**config.mk**
```make
export PLATFORM = ihp-sg13g2
export DESIGN_NAME = snake_input_ctrl_flat
export DESIGN_NICKNAME = d
export VERILOG_FILES = /design/src/rtl/snake_input_ctrl_pkg.sv /design/src/rtl/snake_input_ctrl_if.sv /design/src/rtl/snake_input_ctrl_key_debounce.sv /design/src/rtl/snake_input_ctrl.sv /design/src/flat_wrapper.sv
export SDC_FILE = /design/constraint.sdc
export NUM_CORES = 1
export LEC_CHECK = 0
export BUFFER_PORTS_ARGS = -buffer_cell sg13g2_buf_2
export CORE_AREA = 18 18 173 176
export CTS_BUF_LIST = sg13g2_buf_2
export CTS_CLUSTER_DIAMETER = 60
export DETAILED_ROUTE_END_ITERATION = 10
export DIE_AREA = 0 0 191 194
export HOLD_SLACK_MARGIN = 0.06
export PLACE_DENSITY = 0.54
export REMOVE_ABC_BUFFERS = 1
export SYNTH_ARGS = -nofsm -noshare
export SYNTH_HDL_FRONTEND = slang
export SYNTH_SLANG_ARGS = --single-unit
```
**constraint.sdc**
```tcl
create_clock -name clk50 -period 4 [get_ports clk50]
set_input_delay 0.6 -clock clk50 [delete_from_list [all_inputs] [get_ports clk50]]
set_output_delay 0.6 -clock clk50 [all_outputs]
set_load 0.01 [all_outputs]
```
**src/rtl/snake_input_ctrl_pkg.sv**
```systemverilog
// Shared heading encoding and turn rules for the snake input path and the snake renderer.
package snake_pkg;

  typedef enum logic [1:0] {
    DIR_UP    = 2'b00,
    DIR_DOWN  = 2'b01,
    DIR_LEFT  = 2'b10,
    DIR_RIGHT = 2'b11
  } dir_t;

  localparam dir_t DIR_RESET = DIR_RIGHT;

  // Key slot of each raw button: k0 RIGHT, k1 DOWN, k2 UP, k3 LEFT.
  localparam int KEY_RIGHT = 0;
  localparam int KEY_DOWN  = 1;
  localparam int KEY_UP    = 2;
  localparam int KEY_LEFT  = 3;

  // Reverse heading shares the axis bit and flips the sense bit.
  function automatic logic is_reverse(input dir_t a, input dir_t b);
    return (a[1] == b[1]) && (a[0] != b[0]);
  endfunction

  // Simultaneous presses resolve k2 > k1 > k3 > k0.
  function automatic dir_t pick_press(input logic [3:0] press);
    dir_t d;
    if (press[KEY_UP])        d = DIR_UP;
    else if (press[KEY_DOWN]) d = DIR_DOWN;
    else if (press[KEY_LEFT]) d = DIR_LEFT;
    else                      d = DIR_RIGHT;
    return d;
  endfunction

endpackage

```
**src/rtl/snake_input_ctrl_if.sv**
```systemverilog
// Board-side bundle of snake_input_ctrl: raw buttons/switch/vsync in, heading and step strobes out.
interface snake_input_ctrl_if;
  import snake_pkg::*;

  logic       k0;
  logic       k1;
  logic       k2;
  logic       k3;
  logic       pause;
  logic       vert_sync;

  // No valid/ready: step and turned are single-cycle strobes the consumer must
  // act on in the cycle they are high; dir is stable whenever step is low.
  dir_t       dir;
  logic       step;
  logic       turned;

  // Observation taps: pending heading, per-key press pulses, accepted held keys.
  dir_t       next_dir;
  logic [3:0] press;
  logic [3:0] held;

  modport master (
    output k0, k1, k2, k3, pause, vert_sync,
    input  dir, step, turned, next_dir, press, held
  );

  modport slave (
    input  k0, k1, k2, k3, pause, vert_sync,
    output dir, step, turned, next_dir, press, held
  );
endinterface

```
**src/rtl/snake_input_ctrl_key_debounce.sv**
```systemverilog
// One pushbutton: 2-flop synchroniser, stability counter, accepted level and a press pulse on 1->0.
module key_debounce #(
  parameter int DEBOUNCE_CYCLES = 500000
) (
  input  logic clk,
  input  logic rst,
  input  logic key,
  output logic level,
  output logic press
);

  localparam int CW = (DEBOUNCE_CYCLES < 2) ? 1 : $clog2(DEBOUNCE_CYCLES);
  localparam logic [CW-1:0] LAST = CW'(DEBOUNCE_CYCLES - 1);

  logic          sync1;
  logic          sync2;
  logic          level_d;
  logic [CW-1:0] cnt;

  // The level is accepted on the DEBOUNCE_CYCLES-th consecutive differing sample;
  // press is registered from the accepted-level history, one cycle later.
  always_ff @(posedge clk or posedge rst) begin
    if (rst) begin
      sync1   <= 1'b1;
      sync2   <= 1'b1;
      cnt     <= '0;
      level   <= 1'b1;
      level_d <= 1'b1;
      press   <= 1'b0;
    end else begin
      sync1   <= key;
      sync2   <= sync1;
      level_d <= level;
      press   <= level_d & ~level;
      if (sync2 == level) begin
        cnt <= '0;
      end else if (cnt == LAST) begin
        cnt   <= '0;
        level <= sync2;
      end else begin
        cnt <= cnt + CW'(1);
      end
    end
  end

endmodule

```
**src/rtl/snake_input_ctrl.sv**
```systemverilog
// Key conditioning, frame-rate step divider and heading registers for snake.
// Optional SNAKE_TURBO_EN: holding the key of the current heading halves the step period.
module snake_input_ctrl
  import snake_pkg::*;
#(
  parameter int DEBOUNCE_CYCLES = 500000,
  parameter int FRAMES_PER_STEP = 6
) (
  input  logic               clk50,
  input  logic               reset,
  snake_input_ctrl_if.slave  bus
);

  localparam logic [7:0] THR_FULL = 8'(FRAMES_PER_STEP);

  logic [3:0] key_raw;
  logic [3:0] key_level;
  logic [3:0] key_press;

  logic       pause_s1, pause_s2;
  logic       vs_s1, vs_s2, vs_d;
  logic       frame;

  logic [7:0] frame_cnt;
  logic [7:0] thr;
  logic       step;
  logic       turned;
  dir_t       cur_dir;
  dir_t       next_dir;

  logic       paused;
  logic       wrap;
  logic       step_now;
  dir_t       ref_dir;
  dir_t       press_dir;
  logic       take_press;

  assign key_raw = {bus.k3, bus.k2, bus.k1, bus.k0};

  for (genvar i = 0; i < 4; i++) begin : g_key
    key_debounce #(
      .DEBOUNCE_CYCLES(DEBOUNCE_CYCLES)
    ) u_key (
      .clk  (clk50),
      .rst  (reset),
      .key  (key_raw[i]),
      .level(key_level[i]),
      .press(key_press[i])
    );
  end

  // Frame pulse marks the end of the (active-low) vsync pulse.
  always_ff @(posedge clk50 or posedge reset) begin
    if (reset) begin
      pause_s1 <= 1'b1;
      pause_s2 <= 1'b1;
      vs_s1    <= 1'b1;
      vs_s2    <= 1'b1;
      vs_d     <= 1'b1;
      frame    <= 1'b0;
    end else begin
      pause_s1 <= bus.pause;
      pause_s2 <= pause_s1;
      vs_s1    <= bus.vert_sync;
      vs_s2    <= vs_s1;
      vs_d     <= vs_s2;
      frame    <= vs_s2 & ~vs_d;
    end
  end

  assign paused = pause_s2;

`ifdef SNAKE_TURBO_EN
  localparam int         THR_HALF = FRAMES_PER_STEP / 2;
  localparam logic [7:0] THR_FAST = 8'((THR_HALF < 1) ? 1 : THR_HALF);

  logic held_cur;

  always_comb begin
    held_cur = 1'b0;
    case (cur_dir)
      DIR_UP:    held_cur = ~key_level[KEY_UP];
      DIR_DOWN:  held_cur = ~key_level[KEY_DOWN];
      DIR_LEFT:  held_cur = ~key_level[KEY_LEFT];
      default:   held_cur = ~key_level[KEY_RIGHT];
    endcase
  end

  assign thr = held_cur ? THR_FAST : THR_FULL;
`else
  assign thr = THR_FULL;
`endif

  // ">=" lets a counter left above a freshly lowered threshold wrap on the next frame.
  always_comb begin
    wrap       = (frame_cnt >= (thr - 8'd1));
    step_now   = frame & ~paused & wrap;
    ref_dir    = step_now ? next_dir : cur_dir;
    press_dir  = pick_press(key_press);
    take_press = (|key_press) & ~paused & ~is_reverse(press_dir, ref_dir);
  end

  // cur_dir updates on the same edge that raises step, so dir only moves while step is high.
  always_ff @(posedge clk50 or posedge reset) begin
    if (reset) begin
      frame_cnt <= '0;
      step      <= 1'b0;
      turned    <= 1'b0;
      cur_dir   <= DIR_RESET;
      next_dir  <= DIR_RESET;
    end else begin
      step   <= step_now;
      turned <= step_now && (next_dir != cur_dir);
      if (step_now) begin
        frame_cnt <= '0;
        cur_dir   <= next_dir;
      end else if (frame && !paused) begin
        frame_cnt <= frame_cnt + 8'd1;
      end
      if (take_press) begin
        next_dir <= press_dir;
      end
    end
  end

  assign bus.dir      = cur_dir;
  assign bus.step     = step;
  assign bus.turned   = turned;
  assign bus.next_dir = next_dir;
  assign bus.press    = key_press;
  assign bus.held     = ~key_level;

endmodule

```
**src/flat_wrapper.sv**
```systemverilog
// flat-port wrapper written by rule: the top's interface ports become plain ports
module snake_input_ctrl_flat import snake_pkg::*;
#(
  parameter int DEBOUNCE_CYCLES = 500000,
  parameter int FRAMES_PER_STEP = 6
)
  (clk50, reset, bus_k0, bus_k1, bus_k2, bus_k3, bus_pause, bus_vert_sync, bus_dir, bus_step, bus_turned, bus_next_dir, bus_press, bus_held);
  snake_input_ctrl_if bus_i ();
  input  logic clk50;
  input  logic reset;
  input wire logic [$bits(bus_i.k0)-1:0] bus_k0;
  input wire logic [$bits(bus_i.k1)-1:0] bus_k1;
  input wire logic [$bits(bus_i.k2)-1:0] bus_k2;
  input wire logic [$bits(bus_i.k3)-1:0] bus_k3;
  input wire logic [$bits(bus_i.pause)-1:0] bus_pause;
  input wire logic [$bits(bus_i.vert_sync)-1:0] bus_vert_sync;
  output wire logic [$bits(bus_i.dir)-1:0] bus_dir;
  output wire logic [$bits(bus_i.step)-1:0] bus_step;
  output wire logic [$bits(bus_i.turned)-1:0] bus_turned;
  output wire logic [$bits(bus_i.next_dir)-1:0] bus_next_dir;
  output wire logic [$bits(bus_i.press)-1:0] bus_press;
  output wire logic [$bits(bus_i.held)-1:0] bus_held;
  assign bus_i.k0 = bus_k0;
  assign bus_i.k1 = bus_k1;
  assign bus_i.k2 = bus_k2;
  assign bus_i.k3 = bus_k3;
  assign bus_i.pause = bus_pause;
  assign bus_i.vert_sync = bus_vert_sync;
  assign bus_dir = bus_i.dir;
  assign bus_step = bus_i.step;
  assign bus_turned = bus_i.turned;
  assign bus_next_dir = bus_i.next_dir;
  assign bus_press = bus_i.press;
  assign bus_held = bus_i.held;
  snake_input_ctrl #(.DEBOUNCE_CYCLES(DEBOUNCE_CYCLES), .FRAMES_PER_STEP(FRAMES_PER_STEP)) u_core (.clk50(clk50), .reset(reset), .bus(bus_i));
endmodule
```
==> flow_metrics.env, run 1 <==
export IMPL_outcome="finished with violations"
export IMPL_failed_checks="fanout limit"
export IMPL_dr_total_vias=3454
export IMPL_post_drt_wl_per_cell_um=22.4
export IMPL_cts_root_buffer="buf_2"
export IMPL_core_rowCount=41
export IMPL_layout_commonest_cell="dfrbpq_1"
export IMPL_fin_tns_setup_ns=0
export IMPL_hold_path_class="flip-flop to flip-flop"
export IMPL_detail_route_first_pass_iterations=4
export IMPL_power_ir_vdd_worst_mv=1.71
export IMPL_grt_setup_unrepaired="no"
export IMPL_grt_pass1_wl_um=22100
export IMPL_crit_end="u_core.g_key[3].u_key.cnt[17]"
export IMPL_worst_path_max_fanout=5
export IMPL_clock_sinks=116
export IMPL_placement_io_buffers=21
export IMPL_reg2reg_slack_ns=2.38
export IMPL_clk_path_buf_depth=3
export IMPL_synth_seq_area_share_pct=60.1
export IMPL_gr_usage_all_layers_pct=5.07
export IMPL_cellPowerDensity_nw_per_um2=219
export IMPL_min_path_cells=0
export IMPL_post_route_cells_drive_above_1_share_pct=13.0
export IMPL_worstReg2RegEnd="u_core.g_key[3].u_key.cnt[17]"
export IMPL_yosysWarningCount=1
export IMPL_insertion_delay_ns=0.42
export IMPL_startpoint_of_the_most_critical_register_to_register_path="u_core.g_key[3].u_key.cnt[0]"
export IMPL_nets=581
export IMPL_cts_htree_levels=5
export IMPL_diodes=0
export IMPL_nWellTaps=0
export IMPL_synth_top_cell_by_area="dfrbpq_1"
export IMPL_first_global_vias=3748
export IMPL_finalWirelength_um=13000
export IMPL_cap_viol_max_count=0
export IMPL_synth_cell_area_sq_um=9460
export IMPL_largest_net_degree_at_the_start_of_global_routing=17
export IMPL_die_area_sq_um=37100
export IMPL_final_min_period_over_clock_period_pct=40.5
export IMPL_synth_top_flop_cell="dfrbpq_1"
export IMPL_fp_dieW_um=191
export IMPL_numCtsBuffers=49
export IMPL_ctsResizeCount=0
export IMPL_synthTopCellsByArea="dfrbpq_1 (60%), nor2_1 (7.1%), xnor2_1 (6.1%), xor2_1 (6.1%), nand3_1 (2.7%)"
export IMPL_dp_hpwl_um=9020
export IMPL_core_sq_um=24000
export IMPL_most_common_layout_cells="dfrbpq_1 (116), nor2_1 (92), buf_2 (70), inv_1 (43)"
export IMPL_cp_slowest_cell="nor4_1"
export IMPL_first_iter_violations=191
export IMPL_pins_over_their_slew_limit=0
export IMPL_worst_slew_margin_rel_pct=85.1
export IMPL_timing_setup_critical_path_class="flip-flop to flip-flop"
export IMPL_synthesis_instances=500
export IMPL_postPlaceCellArea_sq_um=9630
export IMPL_finalWorstPathRequiredPeriod_ns=1.62
export IMPL_tritoncts="done"
export IMPL_grt_antenna_before_repair=0
export IMPL_max_fanout_violation_count=1
export IMPL_drt_antenna_violating_nets=0
export IMPL_setup_worst_path_start_class="flip-flop"
export IMPL_gp_congestion=0.465
export IMPL_worst_r2r_cell_count=6
export IMPL_fin_skew_ns=0.0173
export IMPL_ys_seq_elements=116
export IMPL_design_portCount=22
export IMPL_postCtsHoldBufs=0
export IMPL_worst_slew_pin_transition_ns=0.374
export IMPL_p_leak_nw=895
export IMPL_die_h_um=194
export IMPL_critPathMaxStageDelay_ns=0.40
export IMPL_timing_fmax_mhz=617
export IMPL_grt_remaining_overflow=0
export IMPL_timing_critical_path_to_type="flip-flop"
export IMPL_remaining_drc_errors=0
export IMPL_start_util_pct=39.5
export IMPL_vias_per_cell=5.92
export IMPL_synth_largest_type_area_fraction_pct=60.1
export IMPL_cp_data_arrival_time_ns=1.91
export IMPL_ys_types=30
export IMPL_avg_inst_size_synth_sq_um=18.9
export IMPL_critical_path_required_ns=4.29
export IMPL_syn_to_final_growth_pct=7.27
export IMPL_cp_startpoint="u_core.g_key[3].u_key.cnt[0]"
export IMPL_hold_viol_final=0
export IMPL_cts_reportedPaths_clkPinSlew_ns=0.05
export IMPL_final_setup_viol_count=0
export IMPL_stdcell_area_sq_um=10100
export IMPL_critical_path_cell_chain="and4_2 > nand4_1 > nor4_1 > nand3_1 > xor2_1 > nor2_1"
export IMPL_cts_post_setup_buffers_inserted=0
-- cell type report --
cell class / count / area, sq um
Clock buffer: 49 / 445
Clock inverter: 12 / 65.3
Fill cell: 1468 / 13800
Inverter: 32 / 176
Multi-Input combinational cell: 332 / 3430
Sequential cell: 116 / 5680
Timing Repair Buffer: 42 / 343
-- synth_stat cells (3+ instances only) --
cell type / instances
dfrbpq_1: 116
nor2_1: 92
xnor2_1: 40
xor2_1: 40
inv_1: 31
nand2_1: 31
nand3_1: 28
nand4_1: 16
buf_1: 15
nor4_1: 13
nor3_1: 11
and2_1: 8
mux2_1: 8
nor2b_1: 7
o21ai_1: 7
a21oi_1: 6
or2_1: 6
nand2b_1: 5
buf_2: 3
nor4_2: 3
-- per-stage QoR --
step / std cells / total power, mW / util (%) / hold slack, ns / setup WS (ns)
finish: 583 / 2.22 / 42.3 / 0.199 / 2.38
global route: 583 / 2.30 / 42.3 / 0.206 / 2.22
CTS: 583 / 2.23 / 42.3 / 0.202 / 2.39
detailed placement: 522 / 1.69 / 40.2 / 0.186 / 2.06
global placement: 522 / 1.69 / 40.2 / 0.188 / 2.09
floorplan: 480 / 1.68 / - / 0.184 / 1.20
-- metal layers --
metal | vias to the layer above | routed length (um) | track usage (%)
Metal4 | 0 | 74 | 0
Metal3 | 18 | 5970 | 8.23
Metal1 | 1868 | - | -
Metal2 | 1568 | 6990 | 12.6
Metal5 | - | 0 | 0
-- flip-flops by register name, summed over array words and instances, names as in the netlist --
register                    count
u_core.g_key.u_key.cnt         76
u_core.frame_cnt                8
u_core.g_key.u_key.level        4
u_core.g_key.u_key.level_d      4
u_core.g_key.u_key.press        4
u_core.g_key.u_key.sync1        4
u_core.g_key.u_key.sync2        4
u_core.bus.dir                  2
u_core.bus.next_dir             2
u_core.bus.step                 1
u_core.bus.turned               1
u_core.frame                    1
u_core.pause_s1                 1
u_core.pause_s2                 1
u_core.vs_d                     1
u_core.vs_s1                    1
u_core.vs_s2                    1
-- power by group --
| group | internal [mW] | total (mW) | switching (mW) |
|---|---|---|---|
| Clock | 0.248 | 0.548 | 0.299 |
| Combinational | 0.0210 | 0.0572 | 0.0362 |
| Sequential | 1.60 | 1.61 | 0.0177 |
-- cell families (layout without fill, tap and decap cells) --
logic type,count (synthesis),in the layout,share of synthesized area [%]
simple gates,228,228,20.9
flops,116,116,60.1
xor+xnor,80,80,12.3
buf+inv,52,135,3.61
compound gates,16,16,1.63
mux,8,8,1.53
-- worst min path at each step --
stage	end	start	slack, ns
6_report	u_core.vs_s2	u_core.vs_s1	0.20
5_1_grt	u_core.vs_s2	u_core.vs_s1	0.21
4_1_cts	u_core.vs_s2	u_core.vs_s1	0.20
3_5_place_dp	u_core.g_key[0].u_key.sync2	u_core.g_key[0].u_key.sync1	0.19
3_3_place_gp	u_core.g_key[3].u_key.sync2	u_core.g_key[3].u_key.sync1	0.19
2_1_floorplan	u_core.g_key[0].u_key.sync2	u_core.g_key[0].u_key.sync1	0.18
-- worst max-delay path, delay by kind of cell (launching register included) --
kind,cells,cell delay (ns)
and+or+nand+nor,5,1.15
DFF,1,0.23
xor gates and xnor gates,1,0.12
Power figures use the tool's default switching activity.
==> run 2, diff against run 1 <==
--- a/config.mk
+++ b/config.mk
@@ -12,7 +12,7 @@
 export DETAILED_ROUTE_END_ITERATION = 10
 export DIE_AREA = 0 0 191 194
 export HOLD_SLACK_MARGIN = 0.06
-export PLACE_DENSITY = 0.54
+export PLACE_DENSITY = 0.56
 export REMOVE_ABC_BUFFERS = 1
 export SYNTH_ARGS = -nofsm -noshare
 export SYNTH_HDL_FRONTEND = slang
==> constraint.sdc (replaced) <==
create_clock -name clk50 -period 1.45 [get_ports clk50]
set_input_delay 0.2175 -clock clk50 [delete_from_list [all_inputs] [get_ports clk50]]
set_output_delay 0.2175 -clock clk50 [all_outputs]
set_load 0.01 [all_outputs]
==> run 2 against run 1 <==
Compared with the run above: worst hold slack lost 0.0026 ns; critical path type unchanged; wire length grew 1.3%; total power grew to 2.8 times the previous value; the run still ends with fanout limit unresolved; critical path depth grew 1; flip-flop and latch count is the same; maximum frequency grew 23%.
==> flow_metrics.env, run 2 (synthesis results as in run 1) <==
export IMPL_outcome="finished with violations"
export IMPL_failed_checks="fanout limit"
export IMPL_final_setup_viol_count=0
export IMPL_fillerInstances=1459
export IMPL_hold_viol_final=0
export IMPL_cts_htree_levels=5
export IMPL_clk_path_buf_depth=3
export IMPL_grt_antenna_before_repair=0
export IMPL_insertion_delay_ns=0.42
export IMPL_placed_instance_count=536
export IMPL_stdcell_area_sq_um=10400
export IMPL_startpoint_of_the_most_critical_register_to_register_path="u_core.g_key[1].u_key.cnt[0]"
export IMPL_layout_commonest_cell="dfrbpq_1"
export IMPL_gp_congestion=0.462
export IMPL_critical_path_required_ns=1.75
export IMPL_nets=606
export IMPL_dp_hpwl_um=9170
export IMPL_numCtsBuffers=49
export IMPL_final_min_period_over_clock_period_pct=91.2
export IMPL_largest_register_ffs=76
export IMPL_worstReg2RegEnd="u_core.g_key[1].u_key.cnt[17]"
export IMPL_cp_data_arrival_time_ns=1.62
export IMPL_core_sq_um=24000
export IMPL_critPathMaxStageDelay_ns=0.23
export IMPL_critical_path_cell_chain="and4_1 > nand4_1 > buf_2 > nor4_2 > nand3_1 > xor2_1 > nor2_1"
export IMPL_most_common_layout_cells="dfrbpq_1 (116), nor2_1 (92), buf_2 (78), inv_1 (43)"
export IMPL_tritoncts="done"
export IMPL_registers_with_the_most_flip_flops="u_core.g_key.u_key.cnt: 76 flops, u_core.frame_cnt: 8 flops"
export IMPL_fp_dieW_um=191
export IMPL_post_drt_wl_per_cell_um=21.7
export IMPL_p_leak_nw=880
export IMPL_cap_viol_max_count=0
export IMPL_gr_usage_all_layers_pct=5.07
export IMPL_nWellTaps=0
export IMPL_fin_worst_hold_slack_ns=0.196
export IMPL_cp_slowest_cell="dfrbpq_1"
export IMPL_timing_setup_critical_path_class="flip-flop to flip-flop"
export IMPL_dr_total_vias=3501
export IMPL_finalWirelength_um=13200
export IMPL_cp_startpoint="u_core.g_key[1].u_key.cnt[0]"
export IMPL_remaining_drc_errors=0
export IMPL_reg2reg_slack_ns=0.13
export IMPL_crit_end="u_core.g_key[1].u_key.cnt[17]"
export IMPL_finalNonFillerCells=608
export IMPL_fin_skew_ns=0.0145
export IMPL_post_route_cells_drive_above_1_share_pct=14.3
export IMPL_largest_net_degree_at_the_start_of_global_routing=17
export IMPL_cellPowerDensity_nw_per_um2=589
export IMPL_cts_root_buffer="buf_2"
export IMPL_pins_over_their_slew_limit=0
export IMPL_die_h_um=194
export IMPL_max_fanout_violation_count=1
export IMPL_diodes=0
export IMPL_worst_path_max_fanout=5
export IMPL_core_rowCount=41
export IMPL_timing_fmax_mhz=756
export IMPL_worst_r2r_cell_count=7
export IMPL_design_portCount=22
export IMPL_hold_path_class="input port to async pin"
export IMPL_clock_sinks=116
export IMPL_syn_to_final_growth_pct=10.3
export IMPL_drt_antenna_violating_nets=0
export IMPL_multiInputGateArea_sq_um=3440
export IMPL_cts_reportedPaths_clkPinSlew_ns=0.04
export IMPL_fin_tns_setup_ns=0
export IMPL_postLayoutCoreUtil_pct=43.5
export IMPL_max_flop_register="u_core.g_key.u_key.cnt"
export IMPL_placement_io_buffers=21
export IMPL_die_area_sq_um=37100
export IMPL_power_ir_vdd_worst_mv=7.41
export IMPL_seqCellArea_sq_um=5680
export IMPL_grt_remaining_overflow=0
export IMPL_finalWorstPathRequiredPeriod_ns=1.32
export IMPL_worst_slew_pin_transition_ns=0.326
export IMPL_first_iter_violations=151
export IMPL_grt_pass1_wl_um=21700
export IMPL_vias_per_cell=5.76
export IMPL_timing_critical_path_to_type="flip-flop"
export IMPL_setup_worst_path_start_class="flip-flop"
export IMPL_start_util_pct=39.5
export IMPL_detail_route_first_pass_iterations=4
export IMPL_worst_slew_margin_rel_pct=87.0
export IMPL_postPlaceCellArea_sq_um=9770
export IMPL_first_global_vias=3751
-- run 2: changes by cell type in the layout (fill, tap and decap cells not counted), sizes merged --
| cell | delta |
|---|---|
| buf | +19 |
| dlygate4sd3 | +6 |
-- run 2: cell type report --
cell class / count / share of cell area (%)
clock buffers: 49 / 4.26
flip-flops and latches: 116 / 54.5
repair buffers: 67 / 5.92
clock inverters: 12 / 0.626
multi-input cells: 332 / 33.0
inverters: 32 / 1.69
-- run 2: worst min path at each step --
stage          slack (ns)                      endpoint                         from  cells past startpoint
6_report             0.20  u_core.g_key[0].u_key.cnt[4]                        reset                      2
5_1_grt              0.17  u_core.g_key[0].u_key.cnt[4]                        reset                      2
4_1_cts              0.20  u_core.g_key[0].u_key.cnt[4]                        reset                      2
3_5_place_dp         0.18   u_core.g_key[2].u_key.sync2  u_core.g_key[2].u_key.sync1                      0
3_3_place_gp         0.18   u_core.g_key[2].u_key.sync2  u_core.g_key[2].u_key.sync1                      0
2_1_floorplan        0.18   u_core.g_key[0].u_key.sync2  u_core.g_key[0].u_key.sync1                      0
-- run 2: worst max-delay path: cells and delay by family, from the launching register on --
| family | cells | cell delay [ns] |
|---|---|---|
| XOR/XNOR | 1 | 0.12 |
| AND/OR/NAND/NOR | 5 | 0.74 |
| buffers and inverters | 1 | 0.13 |
| flip-flops | 1 | 0.23 |
-- run 2: layer usage --
metal   part of all wire [%]  wire length [um]  track usage [%]
Metal5                     0                 0                0
Metal4                  0.22                29                0
Metal3                    45              6010             8.28
Metal2                    54              7180             12.5
-- run 2: through the flow --
stage	worst slack (ns)	power, mW
floorplan	-0.964	4.63
global placement	0.0822	4.67
detailed placement	0.0876	4.68
CTS	0.0709	6.17
global route	-0.000961	6.38
finish	0.128	6.15
-- run 2: power breakdown --
part / switching [mW] / internal (mW) / total (mW)
logic: 0.106 / 0.0786 / 0.185
registers: 0.0517 / 4.40 / 4.45
clock network: 0.824 / 0.685 / 1.51
total: 0.982 / 5.16 / 6.15
-- run 2: timing repair --
item,in CTS,in global routing
resized for setup,0,2
endpoints found under the hold margin,6,0
setup endpoints to repair,0,11
setup buffers,0,5
hold buffers,6,0
==> run 3, diff against run 2 <==
--- a/config.mk
+++ b/config.mk
@@ -6,11 +6,12 @@
 export NUM_CORES = 1
 export LEC_CHECK = 0
 export BUFFER_PORTS_ARGS = -buffer_cell sg13g2_buf_2
-export CORE_AREA = 18 18 173 176
+export CORE_AREA = 18 18 237 131
 export CTS_BUF_LIST = sg13g2_buf_2
 export CTS_CLUSTER_DIAMETER = 60
+export CTS_CLUSTER_SIZE = 6
 export DETAILED_ROUTE_END_ITERATION = 10
-export DIE_AREA = 0 0 191 194
+export DIE_AREA = 0 0 255 149
 export HOLD_SLACK_MARGIN = 0.06
 export PLACE_DENSITY = 0.56
 export REMOVE_ABC_BUFFERS = 1
==> run 3 against run 2 <==
Compared with the run above: the flow still finishes with violations (fanout limit); clock power about the same; first-iteration DRC count decreased by 12%; combinational power about the same; critical path type unchanged; via count increased by 2.3%; global-route usage increased by 0.11 points; register-to-register slack got worse by 0.03 ns; critical path depth unchanged; count of clock-buffer cells in the layout unchanged; non-clock buffer count increased by 2.
==> flow_metrics.env, run 3 (synthesis results as in run 1) <==
export IMPL_outcome="finished with violations"
export IMPL_failed_checks="fanout limit"
export IMPL_placement_io_buffers=21
export IMPL_first_global_vias=3928
export IMPL_share_clk_of_total_power_pct=24.6
export IMPL_critical_path_required_ns=1.73
export IMPL_clk_path_buf_depth=3
export IMPL_crit_buf_inv=1
export IMPL_diodes=0
export IMPL_finalWorstPathRequiredPeriod_ns=1.35
export IMPL_core_sq_um=23900
export IMPL_cp_slowest_cell="nor4_1"
export IMPL_final_min_period_over_clock_period_pct=92.9
export IMPL_setup_worst_path_start_class="flip-flop"
export IMPL_first_iter_violations=133
export IMPL_timing_setup_critical_path_class="flip-flop to flip-flop"
export IMPL_drt_antenna_violating_nets=0
export IMPL_core_rowCount=29
export IMPL_grt_pass1_wl_um=23400
export IMPL_route_layer_metal2_wl_um=6850
export IMPL_pins_over_their_slew_limit=0
export IMPL_syn_to_final_growth_pct=10.4
export IMPL_cap_viol_max_count=0
export IMPL_cp_data_arrival_time_ns=1.62
export IMPL_gr_usage_all_layers_pct=5.18
export IMPL_critical_path_cell_chain="nor4_1 > nand3_1 > nand2b_2 > inv_2 > mux2_1 > mux2_1 > nand4_1"
export IMPL_remaining_drc_errors=0
export IMPL_fillerInstances=1425
export IMPL_fin_skew_ns=0.0146
export IMPL_timing_fmax_mhz=742
export IMPL_cts_root_buffer="buf_2"
export IMPL_post_route_cells_drive_above_1_share_pct=13.9
export IMPL_fin_tns_setup_ns=0
export IMPL_gp_congestion=0.436
export IMPL_share_seq_of_total_power_pct=72.3
export IMPL_cts_reportedPaths_clkPinSlew_ns=0.05
export IMPL_die_area_sq_um=38000
export IMPL_hold_viol_final=0
export IMPL_timing_critical_path_to_type="flip-flop"
export IMPL_dp_hpwl_um=9970
export IMPL_layout_commonest_cell="dfrbpq_1"
export IMPL_seqCellArea_sq_um=5680
export IMPL_grt_use_metal4_pct=0
export IMPL_vias_per_cell=5.87
export IMPL_worst_path_max_fanout=7
export IMPL_hold_path_class="input port to async pin"
export IMPL_p_leak_nw=883
export IMPL_grt_remaining_overflow=0
export IMPL_multiInputGateArea_sq_um=3450
export IMPL_wl_metal3_um=7110
export IMPL_internal_power_mw=5.16
export IMPL_tritoncts="done"
export IMPL_registers_with_the_most_flip_flops="u_core.g_key.u_key.cnt: 76 flops, u_core.frame_cnt: 8 flops"
export IMPL_largest_register_ffs=76
export IMPL_power_ir_vdd_worst_mv=5.55
export IMPL_insertion_delay_ns=0.41
export IMPL_grtUsagemetal2_pct=11.3
export IMPL_total_switching_power_mw=0.992
export IMPL_max_flop_register="u_core.g_key.u_key.cnt"
export IMPL_max_fanout_violation_count=1
export IMPL_cts_htree_levels=5
export IMPL_cellPowerDensity_nw_per_um2=590
export IMPL_reg2reg_slack_ns=0.10
export IMPL_startpoint_of_the_most_critical_register_to_register_path="u_core.frame_cnt[5]"
export IMPL_p_comb_share_pct=3.1
export IMPL_nWellTaps=0
export IMPL_post_drt_wl_per_cell_um=22.9
export IMPL_grt_most_used_layer="Metal2"
export IMPL_start_util_pct=39.5
export IMPL_critical_path_top_cell_by_count="mux2_1"
export IMPL_route_metal4_wl_um=46
export IMPL_most_common_layout_cells="dfrbpq_1 (116), nor2_1 (91), buf_2 (74), inv_1 (43)"
export IMPL_grt_antenna_before_repair=0
export IMPL_worst_slew_margin_rel_pct=87.8
export IMPL_fin_worst_hold_slack_ns=0.115
export IMPL_critPathMaxStageDelay_ns=0.22
export IMPL_grt_use_metal3_pct=9.55
export IMPL_final_setup_viol_count=0
export IMPL_worst_slew_pin_transition_ns=0.307
export IMPL_fp_dieW_um=255
export IMPL_clock_sinks=116
export IMPL_dr_total_vias=3582
export IMPL_largest_net_degree_at_the_start_of_global_routing=17
export IMPL_cp_startpoint="u_core.frame_cnt[5]"
export IMPL_numCtsBuffers=49
export IMPL_die_h_um=149
export IMPL_power_share_switching_pct=16.1
export IMPL_finalWirelength_um=14000
export IMPL_design_portCount=22
export IMPL_cpLargestDelayFamily="simple AND/OR/NAND/NOR gates"
export IMPL_nets=608
export IMPL_detail_route_first_pass_iterations=4
## run 3: final timing paths
kind                                                      to  cells after the start
worst max register to register        u_core.bus.next_dir[1]                      7
worst min register to register   u_core.g_key[3].u_key.sync2                      0
worst max-delay path                  u_core.bus.next_dir[1]                      7
max in group asynchronous       u_core.g_key[0].u_key.cnt[9]                      4
min in group clk50               u_core.g_key[3].u_key.sync2                      0
worst min-delay path            u_core.g_key[3].u_key.cnt[1]                      2
## run 3: what timing repair did
item,in CTS,in global routing
hold buffers,6,0
resized for setup,0,5
hold endpoints to repair,6,0
endpoints found under the setup margin,0,13
setup buffers,0,3
## run 3: routing by layer
layer / part of all wire [%] / vias up
Metal5: 0 / -
Metal4: 0.33 / 0
Metal1: - / 1922
Metal2: 49 / 1640
Metal3: 51 / 20
## run 3: cell type report
class	instances	area share, %
clock buffer	49	4.26
clock inverter	12	0.626
inverter	32	1.69
multi-input combinational	332	33.1
sequential	116	54.4
timing repair buffer	69	5.91
## run 3: metrics by stage
stage               util [%]  cell area (sq um)  worst slack (ns)  power (mW)  cells
finish                  43.6              10400             0.103        6.16    610
CTS                     43.4              10400            0.0283        6.18    607
global route            43.6              10400           -0.0133        6.41    610
floorplan                  -               9290            -0.964        4.63    480
detailed placement      40.9               9790            0.0447        4.68    540
global placement        40.9               9790            0.0815        4.68    540
## run 3: power by group through the flow
stage               Combinational [mW]  Clock [mW]  Sequential [mW]
global placement                 0.168           0             4.51
floorplan                        0.111           0             4.52
finish                           0.188        1.51             4.45
detailed placement               0.171           0             4.51
CTS                              0.181        1.55             4.45
global route                     0.214        1.75             4.45
## run 3: worst reg2reg max path: stages, from the launching register on
cell and delay, ns:
dfrbpq_1 0.20, nor4_1 0.22, nand3_1 0.19, nand2b_2 0.12
inv_2 0.10, mux2_1 0.16, mux2_1 0.14, nand4_1 0.09
